==> src/rtl/mpx_pilot_seq.sv <==
// Stereo MPX pilot sequencer: streams a stored DDS config table on start, then
// soft-starts / soft-stops the pilot gain with a divided-tick linear ramp.
module mpx_pilot_seq #(
  parameter int CFG_DEPTH  = 16,
  parameter int GAIN_WIDTH = 16,
  parameter int DIV_WIDTH  = 16
) (
  input  logic                         clk,
  input  logic                         reset,
  input  logic                         i_start,
  input  logic                         i_stop,
  input  logic                         i_tbl_wr_en,
  input  logic [$clog2(CFG_DEPTH)-1:0] i_tbl_wr_addr,
  input  logic [7:0]                   i_tbl_wr_data,
  input  logic [$clog2(CFG_DEPTH):0]   i_tbl_len,
  input  logic [GAIN_WIDTH-1:0]        i_target_gain,
  input  logic [GAIN_WIDTH-1:0]        i_ramp_step,
  input  logic [DIV_WIDTH-1:0]         i_ramp_div,
  output logic [7:0]                   o_dds_cfg,
  output logic                         o_dds_cfg_ce,
  output logic [GAIN_WIDTH-1:0]        o_pilot_gain,
  output logic [2:0]                   o_state,
  output logic                         o_busy,
  output logic                         o_done
);

  localparam int AW = $clog2(CFG_DEPTH);
  localparam logic [AW:0] L_DEPTH = (AW+1)'(CFG_DEPTH);

  typedef enum logic [2:0] {
    S_IDLE      = 3'd0,
    S_LOAD      = 3'd1,
    S_RAMP_UP   = 3'd2,
    S_RUN       = 3'd3,
    S_RAMP_DOWN = 3'd4
  } state_t;

  logic [7:0]            r_tbl [CFG_DEPTH];
  state_t                r_state, w_state_nxt;
  logic [AW:0]           r_idx, w_idx_nxt;
  logic [DIV_WIDTH-1:0]  r_cnt, w_cnt_nxt, w_cnt_inc;
  logic [GAIN_WIDTH-1:0] r_gain, w_gain_nxt, w_gain_up, w_gain_dn;
  logic [GAIN_WIDTH:0]   w_sum;
  logic [7:0]            r_cfg, w_cfg_nxt;
  logic                  r_cfg_ce, w_cfg_ce_nxt;
  logic                  r_done, w_done_nxt;
  logic                  r_busy;
  logic [AW:0]           w_len;
  logic                  w_tick;
  logic                  w_start_only;

  assign w_len        = (i_tbl_len > L_DEPTH) ? L_DEPTH : i_tbl_len;
  assign w_tick       = (r_cnt == i_ramp_div);
  assign w_cnt_inc    = w_tick ? '0 : r_cnt + DIV_WIDTH'(1);
  assign w_start_only = i_start & ~i_stop;

  // One bit of headroom so gain+step can never wrap before the clamp.
  assign w_sum     = {1'b0, r_gain} + {1'b0, i_ramp_step};
  assign w_gain_up = ((i_ramp_step == '0) || (w_sum >= {1'b0, i_target_gain}))
                     ? i_target_gain : w_sum[GAIN_WIDTH-1:0];
  assign w_gain_dn = ((i_ramp_step == '0) || (r_gain <= i_ramp_step))
                     ? '0 : r_gain - i_ramp_step;

  always_comb begin
    w_state_nxt  = r_state;
    w_idx_nxt    = r_idx;
    w_cnt_nxt    = r_cnt;
    w_gain_nxt   = r_gain;
    w_cfg_nxt    = r_cfg;
    w_cfg_ce_nxt = 1'b0;
    w_done_nxt   = 1'b0;
    case (r_state)
      S_IDLE: begin
        w_gain_nxt = '0;
        if (w_start_only) begin
          if (w_len != '0) begin
            // First byte goes out on the start edge itself.
            w_state_nxt  = S_LOAD;
            w_cfg_nxt    = r_tbl[0];
            w_cfg_ce_nxt = 1'b1;
            w_idx_nxt    = (AW+1)'(1);
          end else begin
            w_state_nxt = S_RAMP_UP;
            w_cnt_nxt   = '0;
          end
        end else begin
          w_idx_nxt = '0;
        end
      end
      S_LOAD: begin
        if (i_stop) begin
          w_state_nxt = S_IDLE;
          w_idx_nxt   = '0;
        end else if (r_idx >= w_len) begin
          w_state_nxt = S_RAMP_UP;
          w_cnt_nxt   = '0;
          w_idx_nxt   = '0;
        end else begin
          w_cfg_nxt    = r_tbl[r_idx[AW-1:0]];
          w_cfg_ce_nxt = 1'b1;
          w_idx_nxt    = r_idx + (AW+1)'(1);
        end
      end
      S_RAMP_UP: begin
        if (i_stop) begin
          w_state_nxt = S_RAMP_DOWN;
          w_cnt_nxt   = '0;
        end else if (w_tick) begin
          w_gain_nxt = w_gain_up;
          w_cnt_nxt  = '0;
          if (w_gain_up == i_target_gain) begin
            w_state_nxt = S_RUN;
            w_done_nxt  = 1'b1;
          end else begin
            w_state_nxt = S_RAMP_UP;
          end
        end else begin
          w_cnt_nxt = w_cnt_inc;
        end
      end
      S_RUN: begin
        w_gain_nxt = i_target_gain;
        if (i_stop) begin
          w_state_nxt = S_RAMP_DOWN;
          w_cnt_nxt   = '0;
        end else begin
          w_state_nxt = S_RUN;
        end
      end
      S_RAMP_DOWN: begin
        if (w_start_only) begin
          w_state_nxt = S_RAMP_UP;
          w_cnt_nxt   = '0;
        end else if (w_tick) begin
          w_gain_nxt = w_gain_dn;
          w_cnt_nxt  = '0;
          if (w_gain_dn == '0) begin
            w_state_nxt = S_IDLE;
            w_done_nxt  = 1'b1;
          end else begin
            w_state_nxt = S_RAMP_DOWN;
          end
        end else begin
          w_cnt_nxt = w_cnt_inc;
        end
      end
      default: begin
        w_state_nxt = S_IDLE;
        w_gain_nxt  = '0;
        w_idx_nxt   = '0;
        w_cnt_nxt   = '0;
      end
    endcase
  end

  always_ff @(posedge clk) begin
    if (reset) begin
      r_state  <= S_IDLE;
      r_idx    <= '0;
      r_cnt    <= '0;
      r_gain   <= '0;
      r_cfg    <= 8'd0;
      r_cfg_ce <= 1'b0;
      r_done   <= 1'b0;
      r_busy   <= 1'b0;
    end else begin
      r_state  <= w_state_nxt;
      r_idx    <= w_idx_nxt;
      r_cnt    <= w_cnt_nxt;
      r_gain   <= w_gain_nxt;
      r_cfg    <= w_cfg_nxt;
      r_cfg_ce <= w_cfg_ce_nxt;
      r_done   <= w_done_nxt;
      r_busy   <= (w_state_nxt != S_IDLE);
    end
  end

  // Table is only writable while idle so a running load sees a stable image.
  always_ff @(posedge clk) begin
    if (reset) begin
      for (int i = 0; i < CFG_DEPTH; i++) begin
        r_tbl[i] <= 8'd0;
      end
    end else if (i_tbl_wr_en && (r_state == S_IDLE)) begin
      r_tbl[i_tbl_wr_addr] <= i_tbl_wr_data;
    end
  end

  assign o_dds_cfg    = r_cfg;
  assign o_dds_cfg_ce = r_cfg_ce;
  assign o_pilot_gain = r_gain;
  assign o_state      = r_state;
  assign o_busy       = r_busy;
  assign o_done       = r_done;

endmodule

==> config.mk <==
export PLATFORM = asap7
export DESIGN_NAME = mpx_pilot_seq
export DESIGN_NICKNAME = d
export VERILOG_FILES = /design/src/rtl/mpx_pilot_seq.sv
export SDC_FILE = /design/constraint.sdc
export NUM_CORES = 1
export LEC_CHECK = 0
export BUFFER_PORTS_ARGS = -buffer_cell BUFx2_ASAP7_75t_R
export CAP_MARGIN = 20
export CELL_PAD_IN_SITES_DETAIL_PLACEMENT = 1
export CELL_PAD_IN_SITES_GLOBAL_PLACEMENT = 1
export CORE_UTILIZATION = 45
export CORNER = BC
export DETAILED_ROUTE_END_ITERATION = 16
export HOLD_SLACK_MARGIN = 8.0
export PLACE_DENSITY = 0.78
export SETUP_SLACK_MARGIN = 50.0
export SKIP_CTS_REPAIR_TIMING = 1
export SLEW_MARGIN = 5
export SYNTH_ARGS = -nofsm -noshare
export SYNTH_HDL_FRONTEND = slang
export SYNTH_SLANG_ARGS = --single-unit
==> constraint.sdc <==
# times in ps, capacitances in fF
create_clock -name clk -period 440 [get_ports clk]
set_clock_uncertainty 10 [all_clocks]
set_input_delay 44 -clock clk [delete_from_list [all_inputs] [get_ports clk]]
set_output_delay 44 -clock clk [all_outputs]
set_load 1 [all_outputs]
# After elaboration in Yosys (flattened, before gate mapping)

Memory sizes are Yosys's and may differ from the RTL's. A register that Yosys moved wholly into a read port is not among the register bits.
Index checks and enable logic that the tools add are counted.
Widths: inputs -> output; s select.

Word-level logic and storage cells: 115
Memories kept: 1
Output and inout port bits: 30
Register bits: 51
RAM bits: 128
Input port bits: 70

$add $sub $neg: 4
Muxes and demuxes: 61
Bitwise gates (word level): 4
Equality and inequality tests: 18
Order comparisons: 4
Reduce and logical (&&, ||, !) cells: 15

Memories:

| name  | depth | width | read ports | clocked after memory_dff | wr ports | RTL line | text |
|---|---|---|---|---|---|---|---|
| r_tbl | 16    | 8     | 2          | 1                        | 16       | 38       | `logic [7:0] r_tbl [CFG_DEPTH];` |

Operators by type and width:

| cell                  | count |
|---|---|
| $mux 16               | 14 |
| $pmux 16 s5           | 1 |
| $pmux 16 s4           | 1 |
| $mux 8                | 5 |
| $eq 16x16->1          | 2 |
| $logic_not 16->1      | 2 |
| $mux 3                | 9 |
| $mux 5                | 5 |
| $ne 2x2->1 const B    | 11 |
| $add 16x16->17        | 1 |
| $ge 17x16->1          | 1 |
| $mux 1                | 17 |
| $add 16x1->16 const B | 1 |
| $le 16x16->1          | 1 |
| $pmux 8 s2            | 1 |
| $sub 16x16->16        | 1 |
| $pmux 3 s5            | 1 |
| $pmux 5 s3            | 1 |
| $reduce_and 5->1      | 3 |
| $mux 4                | 3 |
| $reduce_or 8->1       | 1 |
| $eq 3x2->1 const B    | 2 |
| $add 5x1->5 const B   | 1 |
| $ge 5x5->1            | 1 |
| other kinds (16)      | 20 |

# Depth between registers and ports, before layout

Gate-level depths: netlist of run 1.

Depth after elaboration: 10
Depth in mapped cells: 16
Gate-level depth less buffers: 14

# Worst setup path before layout of run 1

OpenSTA, ideal clock, no wires.

Path kind: register to register
From: reg r_gain[1] (netlist: o_pilot_gain[1])
To: reg r_gain[1] (netlist: o_pilot_gain[1])
Clock period less this slack: 390.3 ps
Cell stages (with the launch flop): 16
Buffers on the path: 2
Data arrival time: 370.2 ps
Slack: 49.7 ps
Data required time: 419.9 ps
Library setup time: 10.1 ps
Path through: DFFHQNx1 INVx2 FAx1 MAJx2 AO21x1 XNOR2x2 XNOR2x2 AND4x1 AND4x1 AND5x2 AO221x1 BUFx6f BUFx6f OAI21x1 OA211x2 OA211x2

Cells in the longest elaborated chain, start to end: 7
Elaborated cells on any way between the ends: 13
Those cells by class: add/sub (2); order compare (2); mux (7); reduce/logical (2)

Ends and longest elaborated chain:

| item                   | RTL line | text |
|---|---|---|
| start, declared        | 42       | `logic [GAIN_WIDTH-1:0] r_gain, w_gain_nxt, w_gain_up, w_gain_dn;` |
| start signal, assigned | 170      | `r_gain <= w_gain_nxt;` |
| $add 16x16->17         | 58       | `assign w_sum = {1'b0, r_gain} + {1'b0, i_ramp_step};` |
| $ge 17x16->1           | 59       | `assign w_gain_up = ((i_ramp_step == '0) \|\| (w_sum >= {1'b0, i_target_gain}))` |
| $logic_or 1x1->1       | 59       |  |
| $mux 16                | 60       | `? i_target_gain : w_sum[GAIN_WIDTH-1:0];` |
| $mux 16                | 108      | `end else if (w_tick) begin` |
| $mux 16                | 105      | `if (i_stop) begin` |
| $pmux 16 s4 (*)        | 72       | `case (r_state)` |

Mark *: on every way between the ends. The rest lies on a longest branch, timed or not. The select of a mux whose other input is x is not followed.
A chain may end at the register's enable or synchronous reset.

# Worst setup path after layout of run 1

From: reg r_gain[0] (netlist: o_pilot_gain[0])
To: reg r_gain[1] (netlist: o_pilot_gain[1])

The elaborated chain is that of the path after synthesis.

==> results of run 1 <==
-- routing by layer --
metal  vias to the layer above  track usage [%]  routed length [um]
M7                           -                0                   0
M6                           0                0                   0
M5                           0             2.38                  85
M4                          85             1.70                 290
M3                         572             22.2                2160
M2                        7644             24.4                1700
M1                        5270                -                   -
-- power by group through the flow --
stage	registers, W	clock network [W]	logic (W)
after global routing	0.000662	0.000600	0.000368
after detailed placement	0.000682	0	0.000336
final	0.000661	0.000577	0.000353
after global placement	0.000682	0	0.000333
after CTS	0.000662	0.000582	0.000337
after floorplan	0.000677	0	0.000293
-- registers in the layout, indices dropped and copies added (netlist names), named ones only --
register	flops
r_tbl	128
o_pilot_gain	16
r_cnt	16
o_dds_cfg	8
r_idx	5
o_state	3
o_busy	1
o_dds_cfg_ce	1
o_done	1
-- cells in the final DEF (no fill, tap or decap), types with 5 or more instances in the layout --
cell type and count:
AO32x1 14, AOI211x1 5, NOR2x1 12, NAND2x1 72, AO22x1 9, OR2x2 29
AND2x2 85, OR3x1 123, AOI21x1 21, AND3x1 38, OA21x2 109, INVx1 185
XNOR2x2 51, OR5x1 5, MAJx2 23, BUFx10 16, DFFHQNx1 179, OA211x2 74
AO21x1 148, BUFx2 119, BUFx6f 5, AO221x1 19, INVx2 7, XOR2x2 20
OAI21x1 88, BUFx4f 5, OR4x1 16, AND4x1 5, BUFx3 27
-- worst max-delay path, delay by kind of cell (launching register included) --
family                     cells  cell delay [ps]
AOI/OAI and AO/OA              4               85
xor gates and xnor gates       2               50
adders and majority gates      2               52
buffers and inverters          2               32
DFF                            1               44
and+or+nand+nor                5              110
-- worst paths after layout --
path                     start               end  slack, ps  cells after the start
max            o_pilot_gain[0]   o_pilot_gain[1]         42                     15
min          i_target_gain[11]  o_pilot_gain[11]         10                      4
max reg2reg    o_pilot_gain[0]   o_pilot_gain[1]         42                     15
min reg2reg        r_tbl[3][7]       r_tbl[3][7]         36                      2
-- through the flow --
step	hold WS [ps]	utilization (%)	instance area (um2)	power [W]	setup WS (ps)
after floorplan	35.0	-	179	0.000970	53.1
after global placement	35.8	46.9	184	0.00102	12.7
after detailed placement	36.3	46.9	184	0.00102	8.84
after CTS	0.794	48.4	190	0.00158	25.6
after global routing	8.01	49.1	192	0.00163	32.0
final	10.3	49.1	192	0.00159	42.2
-- kinds of logic (layout without fill, tap and decap cells) --
family | after synthesis | count (layout) | synth area share (%)
AOI/OAI and AO/OA | 511 | 511 | 31.6
xor gates and xnor gates | 75 | 75 | 6.76
adders and majority gates | 25 | 25 | 1.92
buffers and inverters | 301 | 375 | 9.56
DFF | 183 | 183 | 29.8
and+or+nand+nor | 400 | 401 | 20.3
-- cell type report --
type,instances,area (um2)
well taps,146,4.26
inverters,193,8.60
multi-input cells,1012,109
repair buffers,150,11.7
fillers,2702,199
clock buffers,26,5.09
flip-flops and latches,183,53.4
clock inverters,6,0.773
==> metrics.md, run 1 <==
| Metric | Value |
|---|---|
| Worst vdd ir | `3260 uV` |
| Initial DRC count | `261` |
| Die H | `21.9 um` |
| Switching Share | `27.5%` |
| Fmax achieved | `2510 MHz` |
| Register area share after synthesis | `29.8%` |
| CP max-delay cell | `DFFHQNx1` |
| Total Nets Final | `1629` |
| LEAKAGE | `138 nW` |
| HP Class | `in2reg` |
| Logic gate share of total power | `22.2%` |
| Clk sinks | `183` |
| Area Growth Syn to Fin | `7.63%` |
| Slew Limit Fails | `0` |
| Top cell type's share of synthesized area | `29.8%` |
| Internal power | `0.00115 W` |
| Final Wtd Congestion | `0.568` |
| Top post-synthesis cells by count | `INVx1, DFFHQNx1, AO21x1, OR3x1, OA21x2` |
| Placed cell count | `1652` |
| Crit-path max cell delay | `44 ps` |
| Largest net degree at the start of global routing | `64` |
| Routed wire length | `4240 um` |
| TritonCTS Buffers | `17` |
| Final hold vios | `0` |
| H-tree levels | `4` |
| Worst-Margin Slew | `188 ps` |
| Post-route DRC | `0` |
| Initial Util | `45.7%` |
| # port buffers | `99` |
| Share of cells above drive strength 1 | `39.0%` |
| Critical path data required time | `489 ps` |
| Clock power share | `36.2%` |
| GRT Total Usage | `10.5%` |
| Syn_area_per_cell | `0.120 um2` |
| Root Driver | `BUFx4` |
| Leading area contributor after synthesis | `DFFHQNx1` |
| FP Rows | `73` |
| Critical path arrival | `447 ps` |
| Most frequent cell after synthesis | `INVx1` |
| Wirelength per Cell | `2.47 um` |
| CTS tree | `built` |
| Max Buffers Root-to-Sink | `2` |
| Synth warn | `1` |
| Crit path cell chain | `INVx2 > AND2x4 > FAx1 > MAJx2 > AOI211x1 > OA211x2 > NOR3x1 > XNOR2x2 > XNOR2x2 > AND4x1 > AND4x2 > BUFx4f > OR2x2 > OA211x2 > OA211x2` |
| First-pass GRT wire length | `6500 um` |
| Clk Latency, worst-skew pair | `65 ps` |
| Critical path's most frequent cell | `OA211x2` |
| HPWL Detailed | `3010 um` |
| Asr flop ratio synth | `0%` |
| Pwr Density | `8270 mW/mm2` |
| Final ANT Viol Nets | `0` |
| Yosys cell types | `48` |
| Final number of setup-violating endpoints | `0` |
| Sequential power share | `41.6%` |
| Outcome | `completed` |
| Tmin final | `398 ps` |
| Synthesized cell area | `179 um2` |
| Vias per cell | `7.91` |
| Core box area | `392 um2` |
| RSZ-0062 raised after global routing | `true` |
| Worst Setup Path Type | `reg2reg` |
| Critical path launch point type | `flop` |
| Slew headroom | `41.2%` |
| Die Wd | `21.9 um` |
| Most used DFF post-synth | `DFFHQNx1` |
| Max-cap check violation count | `0` |
| Die area | `481 um2` |
| Syn Nets | `1567` |
| Synth Register Bits | `183` |
| CP Max Fanout | `15` |
| Total negative slack | `0 ps` |
| Switching power | `0.000438 W` |
| CP Capture Type | `flop` |
| Vias in the first global route | `12610` |
| Worst-path clk slew | `18 ps` |
| Synth area leaders | `DFFHQNx1, AO21x1, OA21x2` |
| Grt ovf | `0` |
| Fin crit share | `90.4%` |
| DR vias | `13571` |
| Diode count | `0` |
| Router iterations before antenna repair | `3` |
| Cells after synthesis | `1495` |
| IO Count | `100` |
| Non-filler instance count after layout | `1716` |
No activity file was read; power rests on OpenSTA's default activity.
==> run 2: changes to the inputs <==
ABC_AREA = 1   (was not set)
CAP_MARGIN = not set   (was 20)
==> run 2 against run 1 <==
Compared with the run above: core utilization up 0.58 points; synthesized area rose by 6.4%; worst hold slack better by 2.1 ps; non-clock buffer count is 19 higher; synthesized cell count up 8.3%; fmax rose by 4.7%; final area increased by 7.3%; sequential share of layout area shrank 1.9 points; critical endpoint is now o_pilot_gain[11]; largest cell class unchanged.
==> metrics.md, run 2 <==
| Metric | Value |
|---|---|
| Outcome | `completed (unchanged)` |
| Pwr Density | `8260 mW/mm2 (was 8270 mW/mm2)` |
| H-tree levels | `4 (unchanged)` |
| Crit path cell chain | `BUFx3 > NAND2x1 > INVx1 > FAx1 > NAND2x1 > AOI22x1 > AO21x1 > AO21x1 > NAND2x1 > AOI21x1 > OAI21x1 > AOI21x1 > NAND2x1 > INVx1 > BUFx6f > AOI221x1 > AOI21x1 (was INVx2 > AND2x4 > FAx1 > MAJx2 > AOI211x1 > OA211x2 > NOR3x1 > XNOR2x2 > XNOR2x2 > AND4x1 > AND4x2 > BUFx4f > OR2x2 > OA211x2 > OA211x2)` |
| Router iterations before antenna repair | `4 (was 3)` |
| WHS | `12.3 ps (was 10.3 ps)` |
| Critical path arrival | `424 ps (was 447 ps)` |
| Initial Util | `45.8% (was 45.7%)` |
| Worst Setup Path Type | `reg2reg (unchanged)` |
| WL M4 | `396 um (was 290 um)` |
| Clk sinks | `183 (unchanged)` |
| Final Util | `49.7% (was 49.1%)` |
| Final ANT Viol Nets | `0 (unchanged)` |
| Cells after synthesis | `1619 (was 1495)` |
| Leading area contributor after synthesis | `DFFHQNx1 (unchanged)` |
| Syn_area_per_cell | `0.118 um2 (was 0.120 um2)` |
| Total Nets Final | `1782 (was 1629)` |
| CTS tree | `built (unchanged)` |
| First-pass GRT wire length | `7280 um (was 6500 um)` |
| Vias in the first global route | `13757 (was 12610)` |
| Die Wd | `22.6 um (was 21.9 um)` |
| FP Rows | `75 (was 73)` |
| Most used DFF post-synth | `DFFHQNx1 (unchanged)` |
| Wirelength per Cell | `2.58 um (was 2.47 um)` |
| Initial DRC count | `348 (was 261)` |
| Crit-path max cell delay | `51 ps (was 44 ps)` |
| Die H | `22.6 um (was 21.9 um)` |
| CP max-delay cell | `DFFHQNx2 (was DFFHQNx1)` |
| Register area share after synthesis | `28.1% (was 29.8%)` |
| CP Capture Type | `flop (unchanged)` |
| Total negative slack | `0 ps (unchanged)` |
| Fin crit share | `86.4% (was 90.4%)` |
| Die area | `509 um2 (was 481 um2)` |
| Area share of and/or/nand/nor cells after synthesis | `18.2% (was 20.3%)` |
| RSZ-0062 raised after global routing | `false (was true)` |
| DR vias | `14855 (was 13571)` |
| Synth area leaders | `DFFHQNx1, OA21x2, AO32x1 (was DFFHQNx1, AO21x1, OA21x2)` |
| Slew Limit Fails | `0 (unchanged)` |
| Area Growth Syn to Fin | `8.61% (was 7.63%)` |
| Max Buffers Root-to-Sink | `2 (unchanged)` |
| Share of cells above drive strength 1 | `29.5% (was 39.0%)` |
| CP Max Fanout | `10 (was 15)` |
| Post-route DRC | `0 (unchanged)` |
| Vias per cell | `7.93 (was 7.91)` |
| Adder-cell share of the synthesized area | `0.559% (was 1.92%)` |
| Main combinational cell family by area after synthesis | `compound AO/OA/AOI/OAI gates (unchanged)` |
| LEAKAGE | `134 nW (was 138 nW)` |
| Worst-Margin Slew | `191 ps (was 188 ps)` |
| Top cell type's share of synthesized area | `28.1% (was 29.8%)` |
| Clk Latency, worst-skew pair | `67 ps (was 65 ps)` |
| Syn Nets | `1691 (was 1567)` |
| Asr flop ratio synth | `0% (unchanged)` |
| Final number of setup-violating endpoints | `0 (unchanged)` |
| TritonCTS Buffers | `17 (unchanged)` |
| Max-cap check violation count | `0 (unchanged)` |
| Diode count | `0 (unchanged)` |
| Top reg by flops | `r_tbl (unchanged)` |
| Core box area | `416 um2 (was 392 um2)` |
| Critical path's most frequent cell | `NAND2x1 (was OA211x2)` |
| Tmin final | `380 ps (was 398 ps)` |
| Worst-path clk slew | `17 ps (was 18 ps)` |
| Synth Register Bits | `183 (unchanged)` |
| Grt ovf | `0 (unchanged)` |
| Critical path launch point type | `flop (unchanged)` |
| Most frequent cells in the layout | `INVx1, DFFHQNx1, OA21x2 (was INVx1, DFFHQNx1, AO21x1)` |
| Synth warn | `1 (unchanged)` |
| HP Class | `in2reg (unchanged)` |
| GRT Total Usage | `11.2% (was 10.5%)` |
| Synthesized cell area | `190 um2 (was 179 um2)` |
| # port buffers | `99 (unchanged)` |
| HPWL Detailed | `3520 um (was 3010 um)` |
| Top post-synthesis cells by count | `INVx1, DFFHQNx1, OA21x2, AO32x1, NOR2x1 (was INVx1, DFFHQNx1, AO21x1, OR3x1, OA21x2)` |
| Most frequent cell after synthesis | `INVx1 (unchanged)` |
| Design Area, Final | `207 um2 (was 192 um2)` |
| Max reg flops | `128 (unchanged)` |
| Commonest non-fill, non-tap cell in the layout | `INVx1 (unchanged)` |
| DR WL M3 | `2450 um (was 2160 um)` |
| Xor/xnor share of the synthesized area | `5.66% (was 6.76%)` |
| Final hold vios | `0 (unchanged)` |
| Worst vdd ir | `3140 uV (was 3260 uV)` |
| Root Driver | `BUFx4 (unchanged)` |
| Post-synthesis compound-gate area fraction | `36.9% (was 31.6%)` |
| Slew headroom | `40.4% (was 41.2%)` |
| Routed wire length | `4830 um (was 4240 um)` |
| Critical path data required time | `484 ps (was 489 ps)` |
| Fmax achieved | `2630 MHz (was 2510 MHz)` |
| Largest net degree at the start of global routing | `65 (was 64)` |
| M2 WL | `1890 um (was 1700 um)` |
| Final Wtd Congestion | `0.608 (was 0.568)` |
| IO Count | `100 (unchanged)` |
| Yosys cell types | `42 (was 48)` |
| Placed instance area | `196 um2 (was 184 um2)` |
run 2: power breakdown:
group / internal (W) / switching, W
Sequential: 0.000645 / 0.0000108
Combinational: 0.000182 / 0.000287
Clock: 0.000297 / 0.000284
Total: 0.00112 / 0.000582
run 2: final timing paths:
path,start,to,slack [ps],cells past startpoint
hold reg to reg,r_tbl[10][0],r_tbl[10][0],33,2
setup reg to reg,o_pilot_gain[0],o_pilot_gain[11],60,17
setup / recovery,o_pilot_gain[0],o_pilot_gain[11],60,17
hold / removal,i_tbl_wr_data[3],r_tbl[10][3],12,3
run 2: cell type report:
class,count,area (um2)
clock buffers,21,4.27
clock inverters,11,2.38
inverters,285,12.6
multi-input cells,1054,117
flip-flops and latches,183,53.4
well taps,150,4.37
fillers,2895,209
repair buffers,169,12.9
run 2: cells by family after synthesis:
kind of cell / count (synthesis)
simple gates: 350
buf+inv: 382
compound gates: 630
fa+ha+maj: 7
flops: 183
xor+xnor: 67
run 2: worst max-delay path, delay by kind of cell, from the launching register on:
kind	cells	cell delay (ps)
AOI/OAI and AO/OA	8	132
buffers and inverters	4	86
and+or+nand+nor	4	57
DFF	1	51
adders and majority gates	1	24
run 2: per-layer routing:
| layer | vias to the layer above | global-route usage (%) | part of all wire, % |
|---|---|---|---|
| M1 | 5719 | - | - |
| M2 | 8354 | 26.3 | 39 |
| M3 | 695 | 23.5 | 51 |
| M4 | 87 | 2.49 | 8.2 |
| M5 | 0 | 1.84 | 1.9 |
| M6 | 0 | 0 | 0 |
| M7 | - | 0 | 0 |
run 2: metrics by stage:
step	cells	setup WS, ps	total power [W]
after floorplan	1619	52.8	0.00106
after global placement	1791	34.1	0.00113
final	1873	60.0	0.00171
after detailed placement	1791	23.9	0.00113
after global routing	1873	49.1	0.00175
after CTS	1823	35.3	0.00170
==> run 3: changes to the inputs <==
CORE_UTILIZATION = 48   (was 45)
PLACE_DENSITY = 0.82   (was 0.78)
==> run 3 against run 2 <==
Compared with the run above: combinational power up 0.9%; core utilization up 3.2 points; via count up 1.8%; fmax down 0.30%; setup slack worse by 1.2 ps; clock power up 5.3%; first-iteration DRC count down 5.2%; die area down 5.7%; flip-flop and latch count unchanged; non-clock buffer count up 2; critical endpoint is now o_pilot_gain[0]; cell count down 0.11%; power up 2.1%.
==> metrics.md, run 3 (synthesis results as in run 2) <==
| Metric | Value |
|---|---|
| Outcome | `completed (unchanged)` |
| DR vias | `15119 (was 14855)` |
| Design Area, Final | `207 um2 (about the same)` |
| Max-cap check violation count | `0 (unchanged)` |
| Die Wd | `21.9 um (was 22.6 um)` |
| Worst-Margin Slew | `198 ps (was 191 ps)` |
| DR WL M3 | `2510 um (was 2450 um)` |
| Placed cell count | `1785 (was 1791)` |
| Worst Setup Path Type | `reg2reg (unchanged)` |
| Vias per cell | `8.08 (was 7.93)` |
| HPWL Detailed | `3470 um (was 3520 um)` |
| Wirelength per Cell | `2.60 um (was 2.58 um)` |
| Max Buffers Root-to-Sink | `2 (unchanged)` |
| Placed instance area | `196 um2 (about the same)` |
| Fin crit share | `86.6% (was 86.4%)` |
| Total Nets Final | `1784 (was 1782)` |
| Min-delay src | `i_tbl_wr_data[1] (was i_tbl_wr_data[3])` |
| Initial Util | `48.6% (was 45.8%)` |
| CTS tree | `built (unchanged)` |
| HP Class | `in2reg (unchanged)` |
| Fmax achieved | `2620 MHz (was 2630 MHz)` |
| Most frequent cells in the layout | `INVx1, DFFHQNx1, OA21x2 (unchanged)` |
| WL M4 | `453 um (was 396 um)` |
| Non-filler instance count after layout | `1871 (was 1873)` |
| Worst r2r dst | `o_pilot_gain[0] (was o_pilot_gain[11])` |
| M2 WL | `1810 um (was 1890 um)` |
| R2R Setup Slk | `59 ps (was 60 ps)` |
| Clk Latency, worst-skew pair | `67 ps (about the same)` |
| Worst vdd ir | `3260 uV (was 3140 uV)` |
| Initial DRC count | `330 (was 348)` |
| Root Driver | `BUFx4 (unchanged)` |
| Critical path data required time | `484 ps (about the same)` |
| Worst r2r src | `o_pilot_gain[0] (unchanged)` |
| First-pass GRT wire length | `7360 um (was 7280 um)` |
| Share of cells above drive strength 1 | `29.7% (was 29.5%)` |
| H-tree levels | `4 (unchanged)` |
| Top reg by flops | `r_tbl (unchanged)` |
| TritonCTS Buffers | `17 (unchanged)` |
| Pwr Density | `8410 mW/mm2 (was 8260 mW/mm2)` |
| IO Count | `100 (unchanged)` |
| Worst-path clk slew | `17 ps (about the same)` |
| CP Max Fanout | `14 (was 10)` |
| WHS | `10.9 ps (was 12.3 ps)` |
| Slew Limit Fails | `0 (unchanged)` |
| Critical path launch point type | `flop (unchanged)` |
| Fillers | `2786 (was 2895)` |
| Area Growth Syn to Fin | `8.87% (was 8.61%)` |
| Total negative slack | `0 ps (unchanged)` |
| Hold path cells | `3 (unchanged)` |
| CP Capture Type | `flop (unchanged)` |
| RSZ-0062 raised after global routing | `true (was false)` |
| Final Wtd Congestion | `0.623 (was 0.608)` |
| Final ANT Viol Nets | `0 (unchanged)` |
| Vias in the first global route | `13943 (was 13757)` |
| Die H | `21.9 um (was 22.6 um)` |
| Grt ovf | `0 (unchanged)` |
| Max reg flops | `128 (unchanged)` |
| Reg2Reg Depth | `19 (was 17)` |
| DP Worst Slack | `24.9 ps (was 23.9 ps)` |
| Post-route DRC | `0 (unchanged)` |
| PnR worst setup slack | `58.8 ps (was 60.0 ps)` |
| Worst Hold End | `r_tbl[9][1] (was r_tbl[10][3])` |
| LEAKAGE | `135 nW (was 134 nW)` |
| Core box area | `392 um2 (was 416 um2)` |
| GRT Total Usage | `12.0% (was 11.2%)` |
| Final number of setup-violating endpoints | `0 (unchanged)` |
| Die area | `480 um2 (was 509 um2)` |
| Largest net degree at the start of global routing | `65 (unchanged)` |
| Routed wire length | `4870 um (was 4830 um)` |
| Router iterations before antenna repair | `5 (was 4)` |
| Tmin final | `381 ps (was 380 ps)` |
| Slew headroom | `38.1% (was 40.4%)` |
| Commonest non-fill, non-tap cell in the layout | `INVx1 (unchanged)` |
| Diode count | `0 (unchanged)` |
| FP Rows | `73 (was 75)` |
| Clk sinks | `183 (unchanged)` |
| Final hold vios | `0 (unchanged)` |
| Critical path arrival | `425 ps (was 424 ps)` |
| # port buffers | `99 (unchanged)` |
run 3: changes by cell type in the layout (fill, tap and decap cells not counted), sizes merged:
cell,previous run,this run
BUF,190,194
INV,291,289
run 3: worst max-delay path, cell delays in order (launching register included):
cell,delay (ps)
DFFHQNx2,52
NOR2x2,17
FAx1,23
INVx1,21
NAND2x1,19
AOI21x1,19
NOR2x1,21
OAI21x1,16
NAND2x1,15
NOR2x1,16
NAND2x1,16
INVx1,10
NAND3x1,15
NOR2x1,12
NAND2x1,10
OAI21x1,9
BUFx4f,28
NOR3x1,16
OAI21x1,11
AOI21x1,11
run 3: final cells by class:
class | count | area, um2 | share of cell area [%]
clock buffers | 23 | 4.97 | 2.40
clock inverters | 9 | 2.04 | 0.986
inverters | 285 | 12.6 | 6.08
multi-input cells | 1054 | 117 | 56.4
flip-flops and latches | 183 | 53.4 | 25.8
well taps | 146 | 4.26 | 2.06
repair buffers | 171 | 13.1 | 6.32
run 3: worst max-delay path by stage:
stage                     slack, ps  depth (start not counted)       startpoint               end
final                            59                         19  o_pilot_gain[0]   o_pilot_gain[0]
after floorplan                  53                         20  o_pilot_gain[1]   o_pilot_gain[1]
after global routing             46                         19  o_pilot_gain[0]   o_pilot_gain[2]
after global placement           31                         22   i_ramp_step[0]  o_pilot_gain[13]
after CTS                        34                         19  o_pilot_gain[0]   o_pilot_gain[1]
after detailed placement         25                         22   i_ramp_step[0]  o_pilot_gain[13]
run 3: stage by stage:
step                util (%)  power [W]
detailed placement      50.0    0.00113
global placement        50.0    0.00113
global route            52.9    0.00178
floorplan                  -    0.00106
CTS                     51.8    0.00173
finish                  52.9    0.00174
run 3: metal layers:
| layer | global-route usage [%] | up-vias | part of all wire [%] |
|---|---|---|---|
| M1 | - | 5723 | - |
| M2 | 27.8 | 8509 | 37 |
| M3 | 25.6 | 803 | 52 |
| M7 | 0.0819 | - | 0 |
| M5 | 2.35 | 0 | 2.0 |
| M6 | 0 | 0 | 0 |
| M4 | 1.95 | 84 | 9.3 |
run 3: where the power goes:
part | total (W) | switching (W) | internal, W | leakage [nW]
registers | 0.000656 | 0.0000103 | 0.000646 | 30.3
clock network | 0.000612 | 0.000273 | 0.000339 | 5.67
logic | 0.000473 | 0.000289 | 0.000183 | 99.2
total | 0.00174 | 0.000572 | 0.00117 | 135
